Note: the PDK is modified. The flow below ran on ASAP7 with modified .lib files, in which the cells' delays, pin capacitances and power were randomly rescaled. The results are therefore not those of the original ASAP7. The other PDK files (.lef, .gds, wire RC) are unchanged.

<file path="src/rtl/sernor_target_io_pkg.sv">
// Shared types and helpers for the serial-NOR target IO block.
// Falls back to the femto.vh direction encodings when that header is not on the include path.
`ifndef IOR_DIR_OUT
`define IOR_DIR_OUT 1'b1
`endif
`ifndef IOR_DIR_IN
`define IOR_DIR_IN 1'b0
`endif

package sernor_target_io_pkg;

    localparam logic [1:0] SERNOR_WID_1 = 2'd0;
    localparam logic [1:0] SERNOR_WID_2 = 2'd1;
    localparam logic [1:0] SERNOR_WID_4 = 2'd2;

    typedef enum logic [1:0] {
        ST_IDLE  = 2'd0,
        ST_ARMED = 2'd1,
        ST_SHIFT = 2'd2
    } state_e;

    // Code 3 is an alias of the quad width.
    function automatic logic [1:0] wid_norm(input logic [1:0] w);
        logic [1:0] n;
        case (w)
            SERNOR_WID_1: n = SERNOR_WID_1;
            SERNOR_WID_2: n = SERNOR_WID_2;
            default:      n = SERNOR_WID_4;
        endcase
        return n;
    endfunction

    function automatic logic [3:0] wid_step(input logic [1:0] wn);
        logic [3:0] s;
        case (wn)
            SERNOR_WID_1: s = 4'd1;
            SERNOR_WID_2: s = 4'd2;
            default:      s = 4'd4;
        endcase
        return s;
    endfunction

    // Single-lane data leaves on lane 1 so lane 0 stays the initiator's input.
    function automatic logic [3:0] lane_map(input logic [7:0] sh, input logic [1:0] wn);
        logic [3:0] l;
        case (wn)
            SERNOR_WID_1: l = {2'b00, sh[7], 1'b0};
            SERNOR_WID_2: l = {2'b00, sh[7:6]};
            default:      l = sh[7:4];
        endcase
        return l;
    endfunction

endpackage

</file>
<file path="src/rtl/sernor_target_io_if.sv">
// SPI pad bundle between an initiator (master) and the target IO block (slave).
interface sernor_target_io_if;
    logic       spi_csn;
    logic       spi_sclk;
    logic [3:0] spi_din;
    logic [3:0] spi_dout;
    logic       spi_dir;

    modport master (output spi_csn, output spi_sclk, output spi_din,
                    input spi_dout, input spi_dir);
    modport slave  (input spi_csn, input spi_sclk, input spi_din,
                    output spi_dout, output spi_dir);
endinterface

</file>
<file path="src/rtl/sernor_target_io_sync.sv">
// Optional 2-flop synchronizer plus rise/fall detection for one SPI pin.
// Synchronizer stages are present only when SERNOR_TARGET_SYNC_EN is defined.
module sernor_sync #(
    parameter logic RST_VAL = 1'b0
) (
    input  logic clk,
    input  logic rstn,
    input  logic pin,
    output logic rise,
    output logic fall
);

    logic level_s;
    logic prev_r;

`ifdef SERNOR_TARGET_SYNC_EN
    logic [1:0] sync_r;

    // Two-stage metastability filter followed by the edge-reference flop.
    always_ff @(posedge clk or negedge rstn) begin
        if (!rstn) begin
            sync_r <= {RST_VAL, RST_VAL};
            prev_r <= RST_VAL;
        end else begin
            sync_r <= {sync_r[0], pin};
            prev_r <= sync_r[1];
        end
    end

    assign level_s = sync_r[1];
`else
    // Same-clock pins: one reference flop is enough for edge detection.
    always_ff @(posedge clk or negedge rstn) begin
        if (!rstn) begin
            prev_r <= RST_VAL;
        end else begin
            prev_r <= pin;
        end
    end

    assign level_s = pin;
`endif

    assign rise = level_s & ~prev_r;
    assign fall = ~level_s & prev_r;

endmodule

</file>
<file path="src/rtl/sernor_target_io.sv">
// Serial-NOR target IO: 1/2/4-lane SPI byte shifter, modes 0 and 3.
// Define SERNOR_TARGET_SYNC_EN to add 2-flop synchronizers on csn, sclk and din.
module sernor_target_io #(
    parameter logic IDLE_SCLK = 1'b0
) (
    input  logic                     clk,
    input  logic                     rstn,
    sernor_target_io_if.slave        spi,
    input  logic [1:0]               wid,
    input  logic                     dir,
    output logic [7:0]               rx_data,
    output logic                     rx_valid,
    input  logic [7:0]               tx_data,
    output logic                     tx_req,
    output logic                     sel_start,
    output logic                     sel_end
);
    import sernor_target_io_pkg::*;

    logic       csn_rise_s, csn_fall_s, sclk_rise_s, sclk_fall_s;
    logic [3:0] din_s;
    state_e     state_r, state_nxt_s;
    logic       active_s, shift_s, rx_edge_s, tx_edge_s, load_s;
    logic       sel_start_s, sel_end_s, byte_end_s;
    logic [1:0] wn_s;
    logic [3:0] step_s, cnt_sum_s;
    logic [7:0] rx_nxt_s, tx_nxt_s;
    logic [2:0] cnt_r;
    logic       done_r;
    logic [7:0] rx_sh_r, tx_sh_r, rx_data_r;
    logic       rx_valid_r, tx_req_r, sel_start_r, sel_end_r, dir_r;
    logic [3:0] dout_r;

    // csn resets low so a select held across reset never looks like a fresh fall.
    sernor_sync #(.RST_VAL(1'b0)) u_csn_sync (
        .clk  (clk),
        .rstn (rstn),
        .pin  (spi.spi_csn),
        .rise (csn_rise_s),
        .fall (csn_fall_s)
    );

    sernor_sync #(.RST_VAL(IDLE_SCLK)) u_sclk_sync (
        .clk  (clk),
        .rstn (rstn),
        .pin  (spi.spi_sclk),
        .rise (sclk_rise_s),
        .fall (sclk_fall_s)
    );

`ifdef SERNOR_TARGET_SYNC_EN
    logic [3:0] din_meta_r, din_sync_r;

    // Data lanes take the same two-stage path so they stay aligned with sclk.
    always_ff @(posedge clk or negedge rstn) begin
        if (!rstn) begin
            din_meta_r <= 4'h0;
            din_sync_r <= 4'h0;
        end else begin
            din_meta_r <= spi.spi_din;
            din_sync_r <= din_meta_r;
        end
    end

    assign din_s = din_sync_r;
`else
    assign din_s = spi.spi_din;
`endif

    // State register.
    always_ff @(posedge clk or negedge rstn) begin
        if (!rstn) begin
            state_r <= ST_IDLE;
        end else begin
            state_r <= state_nxt_s;
        end
    end

    // Next-state logic; csn rise wins over any same-cycle sclk edge.
    always_comb begin
        state_nxt_s = state_r;
        case (state_r)
            ST_IDLE: begin
                if (csn_fall_s) state_nxt_s = ST_ARMED;
                else            state_nxt_s = ST_IDLE;
            end
            ST_ARMED: begin
                if (csn_rise_s)       state_nxt_s = ST_IDLE;
                else if (sclk_rise_s) state_nxt_s = ST_SHIFT;
                else                  state_nxt_s = ST_ARMED;
            end
            ST_SHIFT: begin
                if (csn_rise_s) state_nxt_s = ST_IDLE;
                else            state_nxt_s = ST_SHIFT;
            end
            default: state_nxt_s = ST_IDLE;
        endcase
    end

    // State-decoded strobes; ARMED ignores falling edges (mode 3 leading edge).
    always_comb begin
        active_s    = 1'b0;
        shift_s     = 1'b0;
        sel_start_s = 1'b0;
        case (state_r)
            ST_IDLE:  sel_start_s = csn_fall_s;
            ST_ARMED: active_s = 1'b1;
            ST_SHIFT: begin
                active_s = 1'b1;
                shift_s  = 1'b1;
            end
            default: begin
                active_s = 1'b0;
                shift_s  = 1'b0;
            end
        endcase
        sel_end_s = active_s & csn_rise_s;
        rx_edge_s = active_s & sclk_rise_s & ~csn_rise_s;
        tx_edge_s = shift_s & sclk_fall_s & ~csn_rise_s;
        load_s    = sel_start_s | (tx_edge_s & done_r);
    end

    // Lane-width dependent shift values.
    always_comb begin
        wn_s       = wid_norm(wid);
        step_s     = wid_step(wn_s);
        cnt_sum_s  = {1'b0, cnt_r} + step_s;
        byte_end_s = cnt_sum_s[3];
        case (wn_s)
            SERNOR_WID_1: rx_nxt_s = {rx_sh_r[6:0], din_s[0]};
            SERNOR_WID_2: rx_nxt_s = {rx_sh_r[5:0], din_s[1:0]};
            default:      rx_nxt_s = {rx_sh_r[3:0], din_s[3:0]};
        endcase
        if (load_s) begin
            tx_nxt_s = tx_data;
        end else if (tx_edge_s) begin
            case (wn_s)
                SERNOR_WID_1: tx_nxt_s = {tx_sh_r[6:0], 1'b0};
                SERNOR_WID_2: tx_nxt_s = {tx_sh_r[5:0], 2'b00};
                default:      tx_nxt_s = {tx_sh_r[3:0], 4'h0};
            endcase
        end else begin
            tx_nxt_s = tx_sh_r;
        end
    end

    // Shift registers, bit counter and registered outputs.
    always_ff @(posedge clk or negedge rstn) begin
        if (!rstn) begin
            cnt_r       <= 3'd0;
            done_r      <= 1'b0;
            rx_sh_r     <= 8'h00;
            tx_sh_r     <= 8'h00;
            rx_data_r   <= 8'h00;
            rx_valid_r  <= 1'b0;
            tx_req_r    <= 1'b0;
            sel_start_r <= 1'b0;
            sel_end_r   <= 1'b0;
            dout_r      <= 4'h0;
            dir_r       <= `IOR_DIR_IN;
        end else begin
            // Deselect drops any partial byte along with its bit count.
            if (state_nxt_s == ST_IDLE) begin
                cnt_r  <= 3'd0;
                done_r <= 1'b0;
            end else if (rx_edge_s) begin
                cnt_r  <= byte_end_s ? 3'd0 : cnt_sum_s[2:0];
                done_r <= byte_end_s | done_r;
            end else if (tx_edge_s) begin
                cnt_r  <= cnt_r;
                done_r <= 1'b0;
            end else begin
                cnt_r  <= cnt_r;
                done_r <= done_r;
            end
            rx_sh_r     <= rx_edge_s ? rx_nxt_s : rx_sh_r;
            rx_valid_r  <= rx_edge_s & byte_end_s;
            rx_data_r   <= (rx_edge_s && byte_end_s) ? rx_nxt_s : rx_data_r;
            tx_sh_r     <= tx_nxt_s;
            tx_req_r    <= load_s;
            sel_start_r <= sel_start_s;
            sel_end_r   <= sel_end_s;
            if ((state_nxt_s != ST_IDLE) && dir) begin
                dout_r <= lane_map(tx_nxt_s, wn_s);
                dir_r  <= `IOR_DIR_OUT;
            end else begin
                dout_r <= 4'h0;
                dir_r  <= `IOR_DIR_IN;
            end
        end
    end

    assign rx_data      = rx_data_r;
    assign rx_valid     = rx_valid_r;
    assign tx_req       = tx_req_r;
    assign sel_start    = sel_start_r;
    assign sel_end      = sel_end_r;
    assign spi.spi_dout = dout_r;
    assign spi.spi_dir  = dir_r;

endmodule

</file>
<file path="src/flat_wrapper.sv">
// flat-port wrapper written by rule: the top's interface ports become plain ports
module sernor_target_io_flat import sernor_target_io_pkg::*;
#(
    parameter logic IDLE_SCLK = 1'b0
)
  (clk, rstn, wid, dir, rx_data, rx_valid, tx_data, tx_req, sel_start, sel_end, spi_spi_csn, spi_spi_sclk, spi_spi_din, spi_spi_dout, spi_spi_dir);
  sernor_target_io_if spi_i ();
  input  logic clk;
  input  logic rstn;
  input  logic [1:0] wid;
  input  logic dir;
  output logic [7:0] rx_data;
  output logic rx_valid;
  input  logic [7:0] tx_data;
  output logic tx_req;
  output logic sel_start;
  output logic sel_end;
  input wire logic [$bits(spi_i.spi_csn)-1:0] spi_spi_csn;
  input wire logic [$bits(spi_i.spi_sclk)-1:0] spi_spi_sclk;
  input wire logic [$bits(spi_i.spi_din)-1:0] spi_spi_din;
  output wire logic [$bits(spi_i.spi_dout)-1:0] spi_spi_dout;
  output wire logic [$bits(spi_i.spi_dir)-1:0] spi_spi_dir;
  assign spi_i.spi_csn = spi_spi_csn;
  assign spi_i.spi_sclk = spi_spi_sclk;
  assign spi_i.spi_din = spi_spi_din;
  assign spi_spi_dout = spi_i.spi_dout;
  assign spi_spi_dir = spi_i.spi_dir;
  sernor_target_io #(.IDLE_SCLK(IDLE_SCLK)) u_core (.clk(clk), .rstn(rstn), .spi(spi_i), .wid(wid), .dir(dir), .rx_data(rx_data), .rx_valid(rx_valid), .tx_data(tx_data), .tx_req(tx_req), .sel_start(sel_start), .sel_end(sel_end));
endmodule
</file>
<file path="config.mk">
export PLATFORM = asap7
export DESIGN_NAME = sernor_target_io_flat
export DESIGN_NICKNAME = d
export VERILOG_FILES = /design/src/rtl/sernor_target_io_pkg.sv /design/src/rtl/sernor_target_io_if.sv /design/src/rtl/sernor_target_io_sync.sv /design/src/rtl/sernor_target_io.sv /design/src/flat_wrapper.sv
export SDC_FILE = /design/constraint.sdc
export NUM_CORES = 1
export LEC_CHECK = 0
export BUFFER_PORTS_ARGS = -buffer_cell BUFx2_ASAP7_75t_R
export CAP_MARGIN = 20
export CORE_MARGIN = 0.5
export CORE_UTILIZATION = 52
export CORNER = TC
export CTS_CLUSTER_DIAMETER = 50
export DETAILED_ROUTE_END_ITERATION = 16
export PLACE_DENSITY_LB_ADDON = 0.1
export SYNTH_ARGS = -nofsm -noshare
export SYNTH_HDL_FRONTEND = slang
export SYNTH_SLANG_ARGS = --single-unit
export TC_NLDM_LIB_FILES = /design/modified/asap7sc7p5t_AO_RVT_TT_nldm_211120.lib /design/modified/asap7sc7p5t_INVBUF_RVT_TT_nldm_220122.lib /design/modified/asap7sc7p5t_OA_RVT_TT_nldm_211120.lib /design/modified/asap7sc7p5t_SIMPLE_RVT_TT_nldm_211120.lib /design/modified/asap7sc7p5t_SEQ_RVT_TT_nldm_220123.lib
export TNS_END_PERCENT = 1
</file>
<file path="constraint.sdc">
# times in ps, capacitances in fF
create_clock -name clk -period 300 [get_ports clk]
set_clock_uncertainty 5 [all_clocks]
set_input_delay 15 -clock clk [delete_from_list [all_inputs] [get_ports clk]]
set_output_delay 15 -clock clk [all_outputs]
set_load 2 [all_outputs]
</file>
<file path="asap7_excerpts/config.mk">
# From asap7/config.mk (excerpt)
# A value set with ?= is a default, which the design's own settings replace.
export DONT_USE_CELLS          = *x1p*_ASAP7* *xp*_ASAP7*
export DONT_USE_CELLS          += SDF* ICG*
export IO_PLACER_H             ?= M4
export IO_PLACER_V             ?= M5
export PLACE_DENSITY ?= 0.60
export MIN_ROUTING_LAYER       ?= M2
export MIN_CLK_ROUTING_LAYER   ?= M4
export MAX_ROUTING_LAYER       ?= M7
</file>
<file path="asap7_excerpts/tech.lef">
# From asap7/lef/asap7_tech_1x_201209.lef (excerpt)
LAYER M2
  TYPE ROUTING ;
  DIRECTION HORIZONTAL ;
  WIDTH 0.018 ;
  PITCH 0.045 0.036 ;
END M2
LAYER M3
  TYPE ROUTING ;
  DIRECTION VERTICAL ;
  PITCH 0.036 ;
  WIDTH 0.018 ;
END M3
LAYER M4
  TYPE ROUTING ;
  DIRECTION HORIZONTAL ;
  PITCH 0.048 ;
  WIDTH 0.024 ;
END M4
LAYER M5
  TYPE ROUTING ;
  DIRECTION VERTICAL ;
  PITCH 0.048 ;
  WIDTH 0.024 ;
END M5
LAYER M6
  TYPE ROUTING ;
  DIRECTION HORIZONTAL ;
  PITCH 0.064 ;
  WIDTH 0.032 ;
END M6
LAYER M7
  TYPE ROUTING ;
  DIRECTION VERTICAL ;
  PITCH 0.064 ;
  WIDTH 0.032 ;
  TYPE ROUTING ;
  DIRECTION VERTICAL ;
END M7
# From asap7/lef/asap7sc7p5t_28_R_1x_220121a.lef (excerpt)
SITE asap7sc7p5t
  CLASS CORE ;
  SIZE 0.054 BY 0.270 ;
END asap7sc7p5t
</file>
<file path="asap7_excerpts/setRC.tcl">
# From asap7/setRC.tcl (excerpt)
# kohm/um and fF/um, for estimates until the routed wires are extracted.
set_layer_rc -layer M2 -resistance 4.62311E-02 -capacitance 1.84542E-01
set_layer_rc -layer M3 -resistance 3.63251E-02 -capacitance 1.53955E-01
set_layer_rc -layer M4 -resistance 2.03083E-02 -capacitance 1.89434E-01
set_layer_rc -layer M5 -resistance 1.93005E-02 -capacitance 1.71593E-01
set_layer_rc -layer M6 -resistance 1.18619E-02 -capacitance 1.76146E-01
set_layer_rc -layer M7 -resistance 1.25311E-02 -capacitance 1.47030E-01
set_wire_rc -signal -resistance 3.23151E-02 -capacitance 1.73323E-01
set_wire_rc -clock -resistance 5.13971E-02 -capacitance 1.44549E-01
</file>
<file path="asap7_excerpts/modified/cells.lib">
/* modified .lib (not the original values) */
/* Excerpt of the modified library that the flow read. It holds, for a selection of cell families,
   the type with the most instances after synthesis of run 1. Some cells of the worst setup path
   after layout of run 1 are included. Delay tables are given for some arcs of that path, cut to the
   rows and columns near its slews and loads. Of an arc's conditions, only those that set its delay
   on the path are kept. Further tables are examples, with their first few index points only. All
   files have the units and conditions of the first. Everything else is left out. */
/* /design/modified/asap7sc7p5t_AO_RVT_TT_nldm_211120.lib (modified) */
library (asap7sc7p5t_AO_RVT_TT_nldm_211120) {
  delay_model : table_lookup;
  capacitive_load_unit (1,ff);
  leakage_power_unit : "1pW";
  time_unit : "1ps";
  voltage_unit : "1V";
  input_threshold_pct_fall : 50;
  input_threshold_pct_rise : 50;
  nom_voltage : 0.7;
  output_threshold_pct_fall : 50;
  output_threshold_pct_rise : 50;
  slew_lower_threshold_pct_fall : 10;
  slew_lower_threshold_pct_rise : 10;
  slew_upper_threshold_pct_fall : 90;
  slew_upper_threshold_pct_rise : 90;
  lu_table_template (delay_template_7x7_x1) {
    variable_1 : input_net_transition;
    variable_2 : total_output_net_capacitance;
  }
  cell (AO21x1_ASAP7_75t_R) {
    area : 0.08748;
    leakage_power () {
      value : 50.9599;
    }
    pin (Y) {
      direction : output;
      function : "(A1 * A2) + (B)";
      timing () {
        related_pin : "B";
        timing_sense : positive_unate;
        timing_type : combinational;
        when : "(!A1 * A2)";
        cell_rise (delay_template_7x7_x1) {
          index_1 ("5, 10, 20, 40");
          index_2 ("2.88, 5.76");
          values ( \
            "19.5, 29.3373", \
            "21.0335, 30.8799", \
            "23.6047, 33.4725", \
            "27.2673, 37.1735" \
          );
        }
      }
    }
    pin (A1) {
      direction : input;
      capacitance : 0.66167;
    }
    pin (A2) {
      direction : input;
      capacitance : 0.678324;
    }
    pin (B) {
      direction : input;
      capacitance : 0.679177;
    }
  }
}
/* /design/modified/asap7sc7p5t_INVBUF_RVT_TT_nldm_220122.lib (modified) */
library (asap7sc7p5t_INVBUF_RVT_TT_nldm_211120) {
  lu_table_template (delay_template_7x7_x1) {
    variable_1 : input_net_transition;
    variable_2 : total_output_net_capacitance;
  }
  cell (BUFx2_ASAP7_75t_R) {
    area : 0.0729;
    leakage_power () {
      value : 92.7697;
    }
    pin (Y) {
      direction : output;
      function : "A";
    }
    pin (A) {
      direction : input;
      capacitance : 0.587707;
    }
  }
  cell (BUFx3_ASAP7_75t_R) {
    area : 0.08748;
    pin (Y) {
      direction : output;
      function : "A";
      timing () {
        related_pin : "A";
        timing_sense : positive_unate;
        timing_type : combinational;
        cell_rise (delay_template_7x7_x1) {
          index_1 ("20, 40, 80");
          index_2 ("5.76, 11.52");
          values ( \
            "27.2306, 35.1088", \
            "32.6528, 40.6303", \
            "39.9537, 47.9373" \
          );
        }
      }
    }
    pin (A) {
      direction : input;
      capacitance : 0.692549;
    }
  }
  cell (INVx1_ASAP7_75t_R) {
    area : 0.04374;
    leakage_power () {
      value : 24.5562;
    }
    pin (Y) {
      direction : output;
      function : "!A";
    }
    pin (A) {
      direction : input;
      capacitance : 0.657124;
    }
  }
  cell (INVx3_ASAP7_75t_R) {
    area : 0.0729;
    pin (Y) {
      direction : output;
      function : "!A";
      timing () {
        related_pin : "A";
        timing_sense : negative_unate;
        timing_type : combinational;
        cell_rise (delay_template_7x7_x1) {
          index_1 ("20, 40, 80");
          index_2 ("1.44, 2.88");
          values ( \
            "7.89462, 10.2167", \
            "10.5066, 13.8368", \
            "14.1057, 18.7084" \
          );
        }
      }
    }
    pin (A) {
      direction : input;
      capacitance : 1.87287;
    }
  }
}
/* /design/modified/asap7sc7p5t_OA_RVT_TT_nldm_211120.lib (modified) */
library (asap7sc7p5t_OA_RVT_TT_nldm_211120) {
  lu_table_template (delay_template_7x7_x1) {
    variable_1 : input_net_transition;
    variable_2 : total_output_net_capacitance;
  }
  power_lut_template (power_template_7x7_x1) {
    variable_1 : input_transition_time;
    variable_2 : total_output_net_capacitance;
  }
  cell (OA21x2_ASAP7_75t_R) {
    area : 0.10206;
    leakage_power () {
      value : 119.141;
    }
    pin (Y) {
      direction : output;
      function : "(A1 * B) + (A2 * B)";
      timing () {
        related_pin : "A1";
        timing_sense : positive_unate;
        timing_type : combinational;
        cell_rise (delay_template_7x7_x1) {
          index_1 ("5, 10");
          index_2 ("1.44, 2.88, 5.76");
          values ( \
            "29.0282, 34.1035, 42.9126", \
            "31.1212, 36.1931, 44.9913" \
          );
        }
      }
      internal_power () {
        related_pin : "B";
        when : "(!A1 * A2)";
        rise_power (power_template_7x7_x1) {
          index_1 ("5, 10");
          index_2 ("1.44, 2.88");
          values ( \
            "0.284909, 0.298677", \
            "0.278835, 0.292188" \
          );
        }
      }
    }
    pin (A1) {
      direction : input;
      capacitance : 0.687808;
    }
    pin (A2) {
      direction : input;
      capacitance : 0.725265;
    }
    pin (B) {
      direction : input;
      capacitance : 0.710091;
    }
  }
}
/* /design/modified/asap7sc7p5t_SIMPLE_RVT_TT_nldm_211120.lib (modified) */
library (asap7sc7p5t_SIMPLE_RVT_TT_nldm_211120) {
  lu_table_template (delay_template_7x7_x1) {
    variable_1 : input_net_transition;
    variable_2 : total_output_net_capacitance;
  }
  power_lut_template (power_template_7x7_x1) {
    variable_1 : input_transition_time;
    variable_2 : total_output_net_capacitance;
  }
  cell (AND2x2_ASAP7_75t_R) {
    area : 0.08748;
    leakage_power () {
      value : 116.833;
    }
    pin (Y) {
      direction : output;
      function : "(A * B)";
      timing () {
        related_pin : "A";
        timing_sense : positive_unate;
        timing_type : combinational;
        cell_rise (delay_template_7x7_x1) {
          index_1 ("5, 10, 20");
          index_2 ("1.44, 2.88, 5.76");
          values ( \
            "25.3119, 29.9793, 38.0887", \
            "26.8897, 31.5431, 39.6836", \
            "29.8968, 34.5422, 42.662" \
          );
        }
      }
    }
    pin (A) {
      direction : input;
      capacitance : 0.599324;
    }
    pin (B) {
      direction : input;
      capacitance : 0.652639;
    }
  }
  cell (FAx1_ASAP7_75t_R) {
    area : 0.20412;
    leakage_power () {
      value : 131.557;
    }
    pin (CON) {
      direction : output;
      function : "(!A * !B) + (!A * !CI) + (!B * !CI)";
      timing () {
        related_pin : "A";
        timing_sense : negative_unate;
        timing_type : combinational;
        cell_rise (delay_template_7x7_x1) {
          index_1 ("5, 10, 20");
          index_2 ("0.72, 1.44, 2.88");
          values ( \
            "19.4293, 25.1288, 36.4655", \
            "21.0477, 26.8016, 38.1244", \
            "23.9436, 29.6903, 41.0582" \
          );
        }
      }
    }
    pin (SN) {
      direction : output;
      function : "(A * B * !CI) + (A * !B * CI) + (!A * B * CI) + (!A * !B * !CI)";
    }
    pin (A) {
      direction : input;
      capacitance : 2.72217;
    }
    pin (B) {
      direction : input;
      capacitance : 2.9751;
    }
    pin (CI) {
      direction : input;
      capacitance : 2.22675;
    }
  }
  cell (NAND2x1_ASAP7_75t_R) {
    area : 0.08748;
    leakage_power () {
      value : 52.9166;
    }
    pin (Y) {
      direction : output;
      function : "(!A) + (!B)";
      timing () {
        related_pin : "B";
        timing_sense : negative_unate;
        timing_type : combinational;
        cell_fall (delay_template_7x7_x1) {
          index_1 ("20, 40, 80");
          index_2 ("1.44, 2.88");
          values ( \
            "14.8129, 20.0526", \
            "19.0961, 26.1788", \
            "24.1683, 33.9231" \
          );
        }
      }
      internal_power () {
        related_pin : "B";
        rise_power (power_template_7x7_x1) {
          index_1 ("5, 10, 20");
          index_2 ("0.72, 1.44, 2.88");
          values ( \
            "0.362584, 0.377007, 0.388689", \
            "0.348319, 0.35962, 0.372691", \
            "0.334208, 0.342807, 0.355831" \
          );
        }
      }
    }
    pin (A) {
      direction : input;
      capacitance : 1.12881;
    }
    pin (B) {
      direction : input;
      capacitance : 1.12898;
    }
  }
  cell (NOR2x1_ASAP7_75t_R) {
    area : 0.08748;
    leakage_power () {
      value : 54.1614;
    }
    pin (Y) {
      direction : output;
      function : "(!A * !B)";
      timing () {
        related_pin : "A";
        timing_sense : negative_unate;
        timing_type : combinational;
        cell_rise (delay_template_7x7_x1) {
          index_1 ("5, 10");
          index_2 ("0.72, 1.44");
          values ( \
            "10.0658, 13.1087", \
            "11.6966, 14.7635" \
          );
        }
      }
    }
    pin (A) {
      direction : input;
      capacitance : 1.12152;
    }
    pin (B) {
      direction : input;
      capacitance : 1.13924;
    }
  }
  cell (OR3x1_ASAP7_75t_R) {
    area : 0.08748;
    leakage_power () {
      value : 37.5389;
    }
    pin (Y) {
      direction : output;
      function : "(A) + (B) + (C)";
    }
    pin (A) {
      direction : input;
      capacitance : 0.851773;
    }
    pin (B) {
      direction : input;
      capacitance : 0.796409;
    }
    pin (C) {
      direction : input;
      capacitance : 0.796821;
    }
  }
  cell (OR3x2_ASAP7_75t_R) {
    area : 0.10206;
    pin (Y) {
      direction : output;
      function : "(A) + (B) + (C)";
      timing () {
        related_pin : "C";
        timing_sense : positive_unate;
        timing_type : combinational;
        cell_fall (delay_template_7x7_x1) {
          index_1 ("10, 20");
          index_2 ("5.76, 11.52");
          values ( \
            "53.4869, 66.1056", \
            "55.8348, 68.4423" \
          );
        }
      }
    }
    pin (A) {
      direction : input;
      capacitance : 0.851702;
    }
    pin (B) {
      direction : input;
      capacitance : 0.793601;
    }
    pin (C) {
      direction : input;
      capacitance : 0.835877;
    }
  }
  cell (TIEHIx1_ASAP7_75t_R) {
    area : 0.04374;
    leakage_power () {
      value : 0.517331;
    }
    pin (H) {
      direction : output;
      function : "1";
    }
  }
  cell (XOR2x1_ASAP7_75t_R) {
    area : 0.17496;
    leakage_power () {
      value : 106.753;
    }
    pin (Y) {
      direction : output;
      function : "(A * !B) + (!A * B)";
      timing () {
        related_pin : "A";
        timing_sense : positive_unate;
        timing_type : combinational;
        when : "!B";
        cell_rise (delay_template_7x7_x1) {
          index_1 ("5, 10");
          index_2 ("0.72, 1.44");
          values ( \
            "18.3928, 21.7663", \
            "20.2224, 23.5297" \
          );
        }
      }
    }
    pin (A) {
      direction : input;
      capacitance : 2.06584;
    }
    pin (B) {
      direction : input;
      capacitance : 2.07071;
    }
  }
}
/* /design/modified/asap7sc7p5t_SEQ_RVT_TT_nldm_220123.lib (modified) */
library (asap7sc7p5t_SEQ_RVT_TT_nldm_220123) {
  lu_table_template (delay_template_7x7) {
    variable_1 : input_net_transition;
    variable_2 : total_output_net_capacitance;
  }
  power_lut_template (passive_power_template_7x1) {
    variable_1 : input_transition_time;
  }
  cell (DFFASRHQNx1_ASAP7_75t_R) {
    area : 0.37908;
    leakage_power () {
      value : 144.278;
    }
    pin (QN) {
      direction : output;
      function : "IQN";
      timing () {
        related_pin : "CLK";
        timing_sense : non_unate;
        timing_type : rising_edge;
        cell_rise (delay_template_7x7) {
          index_1 ("20, 40, 80");
          index_2 ("2.88, 5.76");
          values ( \
            "57.477, 69.0415", \
            "62.0478, 73.6156", \
            "68.5278, 80.0955" \
          );
        }
      }
    }
    pin (CLK) {
      direction : input;
      capacitance : 0.624914;
      internal_power () {
        when : "(!D * !RESETN * !SETN * !QN)";
        rise_power (passive_power_template_7x1) {
          index_1 ("5, 10, 20");
          values ( \
            "0.459264, 0.454266, 0.445872" \
          );
        }
      }
    }
    pin (D) {
      direction : input;
      capacitance : 0.758267;
    }
    pin (RESETN) {
      direction : input;
      capacitance : 0.998717;
    }
    pin (SETN) {
      direction : input;
      capacitance : 1.45726;
    }
    ff (IQN,IQNN) {
      clear : "!SETN";
      clocked_on : "CLK";
      next_state : "!D";
      preset : "!RESETN";
    }
  }
}
</file>
Results with the modified .lib:
# Cells and area after synthesis of run 1, for the excerpt's cell types
[synth_cell_usage]
columns = ["lib_cell", "count", "area_um2"]
rows = [
  ["DFFASRHQNx1", 40, 15.163],
  ["INVx1", 39, 1.706],
  ["NAND2x1", 24, 2.100],
  ["OA21x2", 21, 2.143],
  ["AND2x2", 19, 1.662],
  ["AO21x1", 15, 1.312],
  ["NOR2x1", 7, 0.612],
  ["BUFx2", 5, 0.364],
  ["OR3x1", 2, 0.175],
  ["FAx1", 1, 0.204],
  ["XOR2x1", 1, 0.175],
  ["OR3x2", 1, 0.102],
  ["BUFx3", 1, 0.087],
  ["INVx3", 1, 0.073],
  ["TIEHIx1", 1, 0.044],
  ["types not in the excerpt (15)", 50, 5.861],
  ["total", 228, 31.784],
]

# Cell delays on the worst setup path of the routed design of run 1
# Extracted parasitics: loads include the wires, and delays are computed at the effective capacitance, not at the whole load.
[layout_path_start]
kind = "register -> register"
launch_clock_arrival_ps = 58.4
[layout_path_arcs]
columns = ["lib_cell", "arc", "edge_in_out", "input_wire_delay_ps", "input_slew_ps", "load_fF", "cell_delay_ps"]
rows = [
  ["DFFASRHQNx1", "CLK->QN", "rise->rise", 0.0, 43.0, 2.96, 62.8],
  ["BUFx3", "A->Y", "rise->rise", 0.2, 33.2, 6.32, 31.4],
  ["NAND2x1", "B->Y", "rise->fall", 0.3, 23.7, 1.62, 16.3],
  ["OR3x2", "C->Y", "fall->fall", 0.0, 19.1, 7.23, 58.3],
  ["INVx3", "A->Y", "fall->rise", 1.1, 40.9, 2.81, 13.7],
  ["AO21x1", "B->Y", "rise->rise", 0.1, 15.5, 4.13, 26.6],
  ["AO221x2", "A2->Y", "rise->rise", 0.3, 36.2, 2.23, 35.1],
  ["AND2x2", "A->Y", "rise->rise", 0.1, 16.5, 0.95, 27.3],
]
[layout_path_end]
arrival_ps = 332.0
required_ps = 338.1
slack_ps = 6.1

Results with the modified .lib:
==> summary.txt, run 1 <==
Clk pin slew, worst setup/hold paths - 43 ps
Post-layout util - 69.2%
Max Fclk - 3400 MHz
Worst vdd ir - 3.68 mV
Critical Path Fanout Max - 8
Internal - 507 uW
Crit-path slowest cell - DFFASRHQNx1
Fin worst setup slack - 6.10 ps
Via density - 6.13
WHS - -0.175 ps
Crit. End Element - flop
Area delta synth->final - 28.0%
Routed wire per std cell - 1.44 um
Final worst path period share - 98.0%
Routed WL - 573 um
Die area - 77.8 um^2
Number of max-cap violations - 0
TritonCTS Buffers - 5
Crit path kind - reg -> reg
CTS tree - built
RR Endpoint - u_core.spi.spi_dout[2]
RSZ-0062 raised after global routing - false
Initial DRC Count - 51
Starting Density - 54.1%
Vias in the first global route - 2243
Die W - 8.82 um
Seq/Total Area, Yosys - 47.7%
Clock Power Share - 14.1%
Finished Layout Cells - 398
Psw - 193 uW
Core footprint - 58.8 um^2
Family with the most delay on the worst path - simple AND/OR/NAND/NOR gates
Die height - 8.82 um
Worst endpoint required time - 338 ps
Worst-Skew Late Latency - 59 ps
# rows - 28
Post-CTS Setup Inserts - 0
DRC Markers - 0
Setup tns final - 0 ps
Nets - 362
GRT Total Usage - 9.88%
Complex-gate fraction of the synthesized area - 22.9%
Crit path from - u_core.state_r[0]
Buf/Inv on CP - 2
Async S/R FF share, synth - 100%
IO Port Bufs - 35
HP Class - in -> async
Distinct cells, synth - 30
Diode count - 0
Leakage - 17.3 nW
Largest net degree at the start of global routing - 41
Slew Limit Fails - 0
Gate power share - 38.5%
Cell accounting for the most synthesized area - DFFASRHQNx1
Power Density - 17200 nW/um^2
Post-synthesis instance area - 31.8 um^2
Worst-path cell chain - BUFx3 > NAND2x1 > OR3x2 > INVx3 > AO21x1 > AO221x2 > AND2x2
I/O Pins - 36
Detailed Routing Iterations Pass 1 - 4
Biggest cell delay along the critical path - 63 ps
Adder-cell share of the synthesized area - 0.642%
Cells after Synth - 228
First-pass GRT wire length - 975 um
Final Hold Vio Count - 1
HPWL after DPL - 409 um
Ys flop type - DFFASRHQNx1
CTS sink cnt - 40
Simple-Gate Fraction of Synth Area - 19.1%
Status - complete, but fails checks
R2r startpoint - u_core.state_r[0]
Part of the power in registers - 47.3%
Largest family of logic cells by synthesized area - compound AO/OA/AOI/OAI gates
Least-Margin Pin Slew - 222 ps
Share of the synthesized area in the top cell type - 47.7%
Post-Place Setup Slack - 15.1 ps
Average size of a mapped cell - 0.139 um^2
Fillers - 335
GRT overflow - 0
Failing checks - hold timing
Via count - 2438
PostCTS Resize Cnt - 0
Worst endpoint data arrival time - 332 ps
Proportion of layout cells with a drive suffix above 1 - 43.9%
Final worst path period need - 294 ps
Synthesized flop and latch total - 40
Worst slew margin - 30.6%
Post-synth top cells - 40 x DFFASRHQNx1, 39 x INVx1, 24 x NAND2x1, 21 x OA21x2, 19 x AND2x2
Placed insts - 361
Crit path launch type - flop
Setup violations, final - 0
XOR/XNOR Fraction of Synth Area - 0.550%
Clock buffer depth - 2
R2R cell count - 7
Root cell of the clock tree - BUFx2
DRT antenna net count - 0
Top cells by area, synth - DFFASRHQNx1 48%, OA21x2 6.7%, NAND2x1 6.6%
Top-count cell post-synth - DFFASRHQNx1
H-tree Lvls - 2
Switching share of total power - 27.6%
Global placement routability congestion - 0.528
Warnings, synthesis - 1
Reg2reg setup slack - 6 ps
-- power by group through the flow --
stage	logic, mW	clock network [mW]	registers (mW)
final	0.270	0.0990	0.332
after CTS	0.268	0.0995	0.331
after global placement	0.256	0	0.339
after floorplan	0.210	0	0.336
after detailed placement	0.257	0	0.340
after global routing	0.279	0.103	0.333
-- worst max-delay path by stage --
stage | cells after the start | endpoint | slack, ps
CTS | 7 | u_core.spi.spi_dout[2] | 7
global placement | 7 | u_core.spi.spi_dout[2] | 19
floorplan | 7 | u_core.rx_data[7] | 3
global route | 7 | u_core.spi.spi_dout[3] | 0.8
finish | 7 | u_core.spi.spi_dout[2] | 6
detailed placement | 7 | u_core.spi.spi_dout[2] | 15
-- layer usage --
layer / vias to the layer above / wire [um] / track usage [%]
M7: - / 0 / 0
M6: 0 / 0 / 0
M5: 0 / 17 / 2.90
M4: 27 / 59 / 2.30
M3: 161 / 282 / 19.4
M2: 1310 / 215 / 24.0
M1: 940 / - / -
-- cell families (layout without fill, tap and decap cells) --
kind of cell    Yosys count  in the layout
fa+ha+maj                 1              1
other cells               1             40
flops                    40             40
buf+inv                  51            126
compound gates           67             67
simple gates             67             67
xor+xnor                  1              1
-- sequential cells by signal, indices dropped and copies added (netlist names) --
signal and count:
u_core.rx_data 8, u_core.tx_sh_r 8, u_core.rx_sh_r 7, u_core.spi.spi_dout 4, u_core.cnt_r 3, u_core.state_r 2
u_core.done_r 1, u_core.rx_valid 1, u_core.sel_end 1, u_core.sel_start 1, u_core.spi.spi_dir 1, u_core.tx_req 1
u_core.u_csn_sync.prev_r 1, u_core.u_sclk_sync.prev_r 1
-- layout by cell type (no fill, tap or decap) --
cell         Yosys  layout
AOI21x1          1       1
AO221x2          2       2
AND2x2          19      18
OA21x2          21      21
AO22x1           4       4
TIEHIx1          1      40
NAND2x1         24      24
OR2x2            1       1
BUFx6f           3       2
BUFx3            1      11
INVx3            1       3
AND4x1           2       2
NAND2x2          2       2
INVx2            1       1
AND4x2           1       1
OA211x2         16      16
NOR2x1           7       7
OR3x1            2       2
AO221x1          2       2
XOR2x1           1       1
OR3x2            1       1
AND3x1           7       7
AO32x1           6       6
AND2x4           0       1
OR5x1            1       1
AO21x1          15      15
BUFx2            5      70
DFFASRHQNx1     40      40
FAx1             1       1
INVx1           39      39
-- through the flow --
stage / total power [mW] / area (um^2)
6_report: 0.700 / 40.7
5_1_grt: 0.716 / 40.7
4_1_cts: 0.699 / 40.6
3_5_place_dp: 0.597 / 38.0
3_3_place_gp: 0.595 / 38.0
2_1_floorplan: 0.546 / 33.6
-- layout make-up --
type | instances | area, um^2 | area share (%)
Multi-Input combinational cell | 136 | 13.8 | 33.9
Clock inverter | 2 | 0.117 | 0.287
Inverter | 41 | 1.87 | 4.59
Sequential cell | 40 | 15.2 | 37.3
Clock buffer | 5 | 0.365 | 0.896
Tap cell | 56 | 1.63 | 4.01
Timing Repair Buffer | 78 | 5.99 | 14.7
Tie cell | 40 | 1.75 | 4.30
-- what timing repair did --
| item | CTS | global route |
|---|---|---|
| hold endpoints to repair | 19 | 1 |
| hold buffers | 29 | 1 |
| endpoints found under the setup margin | 0 | 0 |
Power figures use the tool's default switching activity.
==> run 2: changes to the inputs <==
Settings changed: CORE_UTILIZATION 52 to 25.
Results with the modified .lib:
==> run 2 against run 1 <==
Against the previous run:
- the flow now finishes without violations
- final area up 4.4%
- clock-buffer cell count did not move
- routed wire length is 23% higher
- clock power increased by 31%
- largest cell class unchanged
- utilization fell by 35 points
- hold slack better by 2.0 ps
==> summary.txt, run 2 (synthesis gave the netlist of run 1 again) <==
Status - complete, no violations
CTS tree - built
HP Class - in -> reg
First-pass GRT wire length - 1120 um
Clk pin slew, worst setup/hold paths - 28 ps
TritonCTS Buffers - 5
DRC Markers - 0
Power Density - 17500 nW/um^2
Reg2reg setup slack - 8 ps
Finished Layout Cells - 434
PostCTS Resize Cnt - 0
Nets - 371
Critical Path Fanout Max - 6
GR peak layer - M2
Final worst path period share - 97.2%
Slew Limit Fails - 0
Vias in the first global route - 2243
Buf/Inv on CP - 2
Least-Margin Pin Slew - 172 ps
M2 GRT Util - 14.9%
Routed WL - 706 um
Fillers - 655
Crit path launch type - flop
HPWL after DPL - 516 um
Most used cells in the layout excluding fill and tap cells - 65 x BUFx2, 40 x INVx1, 40 x DFFASRHQNx1, 40 x TIEHIx1, 24 x NAND2x1
Diode count - 0
Hold Path Depth - 3
Leakage - 18.4 nW
Proportion of layout cells with a drive suffix above 1 - 45.2%
GRT Total Usage - 6.10%
Final worst path period need - 292 ps
Most common cell after layout, fill and taps aside - BUFx2
Crit path kind - reg -> reg
R2r startpoint - u_core.state_r[1]
Core footprint - 124 um^2
GR Layer Usage M4 - 2.24%
Worst vdd ir - 5.86 mV
Worst-Skew Late Latency - 61 ps
Die area - 151 um^2
Hold EP - u_core.rx_sh_r[3]
CTS sink cnt - 40
Starting Density - 25.6%
Biggest cell delay along the critical path - 63 ps
Largest net degree at the start of global routing - 41
Crit. End Element - flop
Clock buffer depth - 2
Family with the most delay on the worst path - simple AND/OR/NAND/NOR gates
Global placement routability congestion - 0.513
Initial DRC Count - 37
RSZ-0062 raised after global routing - false
Setup tns final - 0 ps
Placed insts - 395
Max Fclk - 3430 MHz
GRT overflow - 0
IO Port Bufs - 35
R2R cell count - 6
I/O Pins - 36
Via count - 2443
DRT antenna net count - 0
Setup violations, final - 0
Via density - 5.63
Worst endpoint data arrival time - 333 ps
Worst-path cell chain - BUFx3 > INVx1 > AND4x1 > AO21x1 > AO221x2 > AND2x2
Final Hold Vio Count - 0
Routed wire per std cell - 1.63 um
Die height - 12.3 um
Die W - 12.3 um
# rows - 41
Number of max-cap violations - 0
H-tree Lvls - 2
RR Endpoint - u_core.spi.spi_dout[2]
Area delta synth->final - 33.6%
Worst slew margin - 46.4%
Root cell of the clock tree - BUFx4
Crit-path slowest cell - AND4x1
Detailed Routing Iterations Pass 1 - 4
HP Start - spi_spi_din[3]
M3 Resource Use GR - 11.3%
Worst endpoint required time - 341 ps
[run 2: tightest hold or removal path, cell delays in order]
cell    delay, ps
BUFx2          16
AO21x1         18
OA21x2         32
[run 2: report_power, final]
part           internal [mW]  switching (mW)  leakage (nW)
clock network         0.0652          0.0644         0.455
registers              0.303          0.0284          3.21
logic                  0.175           0.106          14.7
total                  0.543           0.199          18.4
[run 2: worst max-delay path by stage]
stage | end | cells after the start | start
2_1_floorplan | u_core.rx_data[7] | 7 | u_core.cnt_r[0]
3_3_place_gp | u_core.spi.spi_dout[2] | 7 | u_core.state_r[0]
3_5_place_dp | u_core.spi.spi_dout[2] | 7 | u_core.state_r[0]
4_1_cts | u_core.spi.spi_dout[2] | 7 | u_core.state_r[0]
5_1_grt | u_core.spi.spi_dout[2] | 6 | u_core.state_r[1]
6_report | u_core.spi.spi_dout[2] | 6 | u_core.state_r[1]
[run 2: what timing repair did]
action	4_1_cts	5_1_grt
hold buffers	29	1
endpoints found under the setup margin	0	3
setup buffers	0	1
hold endpoints to repair	24	1
[run 2: area by class of cell]
cell class                      count  area, um^2  area share, %
Sequential cell                    40        15.2           35.7
Multi-Input combinational cell    136        13.8           32.5
Timing Repair Buffer               87        6.84           16.1
Tap cell                           82        2.39           5.63
Inverter                           41        1.87           4.40
Tie cell                           40        1.75           4.12
Clock buffer                        5       0.510           1.20
Clock inverter                      3       0.146          0.343
[run 2: stage by stage]
step / total power, mW / setup slack, ps / hold WS [ps] / util [%] / instance area, um^2
floorplan: 0.546 / 2.68 / -7.35 / - / 33.6
global placement: 0.609 / 11.2 / 27.6 / 31.7 / 39.5
detailed placement: 0.607 / 9.84 / 27.7 / 31.7 / 39.5
CTS: 0.745 / 6.20 / 0.0881 / 34.0 / 42.2
global route: 0.765 / 2.45 / 0.214 / 34.1 / 42.5
finish: 0.742 / 8.27 / 1.84 / 34.1 / 42.5
[run 2: metal layers]
metal	routed length [um]	part of all wire (%)
M6	0	0
M5	18	2.5
M7	0	0
M4	38	5.4
M2	328	46
M3	321	45
==> run 3: changes to the inputs <==
Settings changed: REMOVE_ABC_BUFFERS from default to 1.
Clock period 300 ps to 239 ps, I/O delays scaled along.
Results with the modified .lib:
==> run 3 against run 2 <==
Against the previous run:
- routed wire length increased by 0.71%
- largest cell class unchanged
- total power up 31%
- the run now ends with setup timing unresolved
- register-to-register slack worse by 40 ps
- final area increased by 5.0%
- critical path depth decreased by 1
==> summary.txt, run 3 (synthesis gave the netlist of run 1 again) <==
Status - complete, but fails checks
Failing checks - setup timing
Family with the most delay on the worst path - simple AND/OR/NAND/NOR gates
Worst-Skew Late Latency - 60 ps
Worst vdd ir - 6.40 mV
Vias in the first global route - 2482
Critical path's most frequent cell - OA21x2
Most used cells in the layout excluding fill and tap cells - 63 x BUFx2, 40 x INVx1, 40 x DFFASRHQNx1, 40 x TIEHIx1, 37 x BUFx3
HPWL after DPL - 532 um
Slew Limit Fails - 0
Die height - 12.3 um
R2r startpoint - u_core.u_csn_sync.prev_r
Least-Margin Pin Slew - 82.2 ps
Via count - 2548
# rows - 41
TritonCTS Buffers - 5
Clk pin slew, worst setup/hold paths - 28 ps
Worst slew margin - 74.3%
Final worst path period share - 113%
First-pass GRT wire length - 1170 um
Max Fclk - 3700 MHz
Diode count - 0
Root cell of the clock tree - BUFx4
Fin worst setup slack - -31.5 ps
Final worst path period need - 270 ps
Worst endpoint required time - 280 ps
Placed insts - 414
Starting Density - 25.6%
Biggest cell delay along the critical path - 64 ps
RR Endpoint - u_core.cnt_r[1]
Die W - 12.3 um
R2R cell count - 5
Global placement routability congestion - 0.510
Worst endpoint data arrival time - 311 ps
Fillers - 681
Power Density - 21800 nW/um^2
Finished Layout Cells - 453
Reg2reg setup slack - -31 ps
Proportion of layout cells with a drive suffix above 1 - 49.6%
Buf/Inv on CP - 0
Final Hold Vio Count - 0
GR Layer Usage M4 - 1.49%
Critical Path Fanout Max - 4
H-tree Lvls - 2
GRT overflow - 0
Crit. End Element - flop
Crit path launch type - flop
Post-Place Setup Slack - -36.3 ps
Initial DRC Count - 67
Wire length on M2 - 304 um
I/O Pins - 36
DRC Markers - 0
CTS sink cnt - 40
Number of max-cap violations - 0
Crit-path slowest cell - DFFASRHQNx1
M4 wire len - 36 um
GR peak layer - M2
M3 Resource Use GR - 12.6%
Setup violations, final - 33
Nets - 390
Leakage - 20.8 nW
IO Port Bufs - 35
Via density - 5.62
M2 GRT Util - 14.4%
Clock buffer depth - 2
RSZ-0062 raised after global routing - true
Die area - 151 um^2
Worst-path cell chain - NAND2x2 > AND4x2 > AND3x1 > OA21x2 > OA21x2
GRT Total Usage - 6.21%
Length of routed M3 wiring - 348 um
Core footprint - 124 um^2
Detailed Routing Iterations Pass 1 - 4
Area delta synth->final - 40.3%
Routed wire per std cell - 1.57 um
Routed WL - 711 um
Largest net degree at the start of global routing - 28
CTS tree - built
Most common cell after layout, fill and taps aside - BUFx2
HP Class - in -> async
Crit path kind - reg -> reg
DRT antenna net count - 0
==> run 3: cell types whose count changed in the layout (fill, tap and decap cells not counted), sizes merged <==
| cell | change |
|---|---|
| BUF | +19 |
==> run 3: metal layers <==
metal  vias to the layer above  part of all wire [%]
M7                           -                     0
M6                           0                     0
M5                           0                   3.1
M4                          33                   5.1
M3                          89                    49
M2                        1428                    43
M1                         998                     -
==> run 3: worst max path at each step <==
stage                                   startpoint                      to  cells past startpoint
after floorplan                  u_core.state_r[0]         u_core.cnt_r[0]                      5
after global placement           u_core.state_r[1]       u_core.rx_sh_r[6]                      7
after detailed placement         u_core.state_r[0]  u_core.spi.spi_dout[2]                      7
after CTS                 u_core.u_csn_sync.prev_r         u_core.cnt_r[0]                      5
after global routing      u_core.u_csn_sync.prev_r         u_core.cnt_r[1]                      5
final                     u_core.u_csn_sync.prev_r         u_core.cnt_r[1]                      5
==> run 3: power by group <==
group          total (mW)  internal, mW  switching (mW)
clock               0.162        0.0819          0.0804
sequential          0.416         0.380          0.0356
combinational       0.393         0.256           0.138
==> run 3: area by class of cell <==
| class | instances | area (um^2) | area share [%] |
|---|---|---|---|
| timing repair buffer | 106 | 8.70 | 19.5 |
| tap | 82 | 2.39 | 5.36 |
| clock inverter | 3 | 0.146 | 0.327 |
| inverter | 41 | 1.85 | 4.15 |
| sequential | 40 | 15.2 | 34.0 |
| clock buffer | 5 | 0.510 | 1.14 |
| multi-input combinational | 136 | 14.1 | 31.6 |
| tie | 40 | 1.75 | 3.92 |
==> run 3: worst reg2reg max path: stages, from the launching register on <==
cell	delay, ps
DFFASRHQNx1	64
NAND2x2	26
AND4x2	61
AND3x1	37
OA21x2	32
OA21x2	31
==> run 3: timing repair <==
item,in CTS,in global routing
hold endpoints to repair,33,0
gates cloned,1,0
pin swaps,8,2
resized for setup,7,2
hold buffers,28,0
endpoints found under the setup margin,33,33
setup buffers,2,0
==> run 3: stage by stage <==
stage,hold WS [ps],util (%),setup TNS (ps),total power [mW],instance area (um^2)
after floorplan,-10.4,-,-1352,0.668,32.5
after detailed placement,26.6,33.1,-815,0.797,41.2
after global placement,26.4,33.1,-790,0.797,41.2
final,0.0205,35.9,-701,0.971,44.6
after global routing,0.659,35.9,-996,1.00,44.6
after CTS,0.165,35.8,-707,0.979,44.5
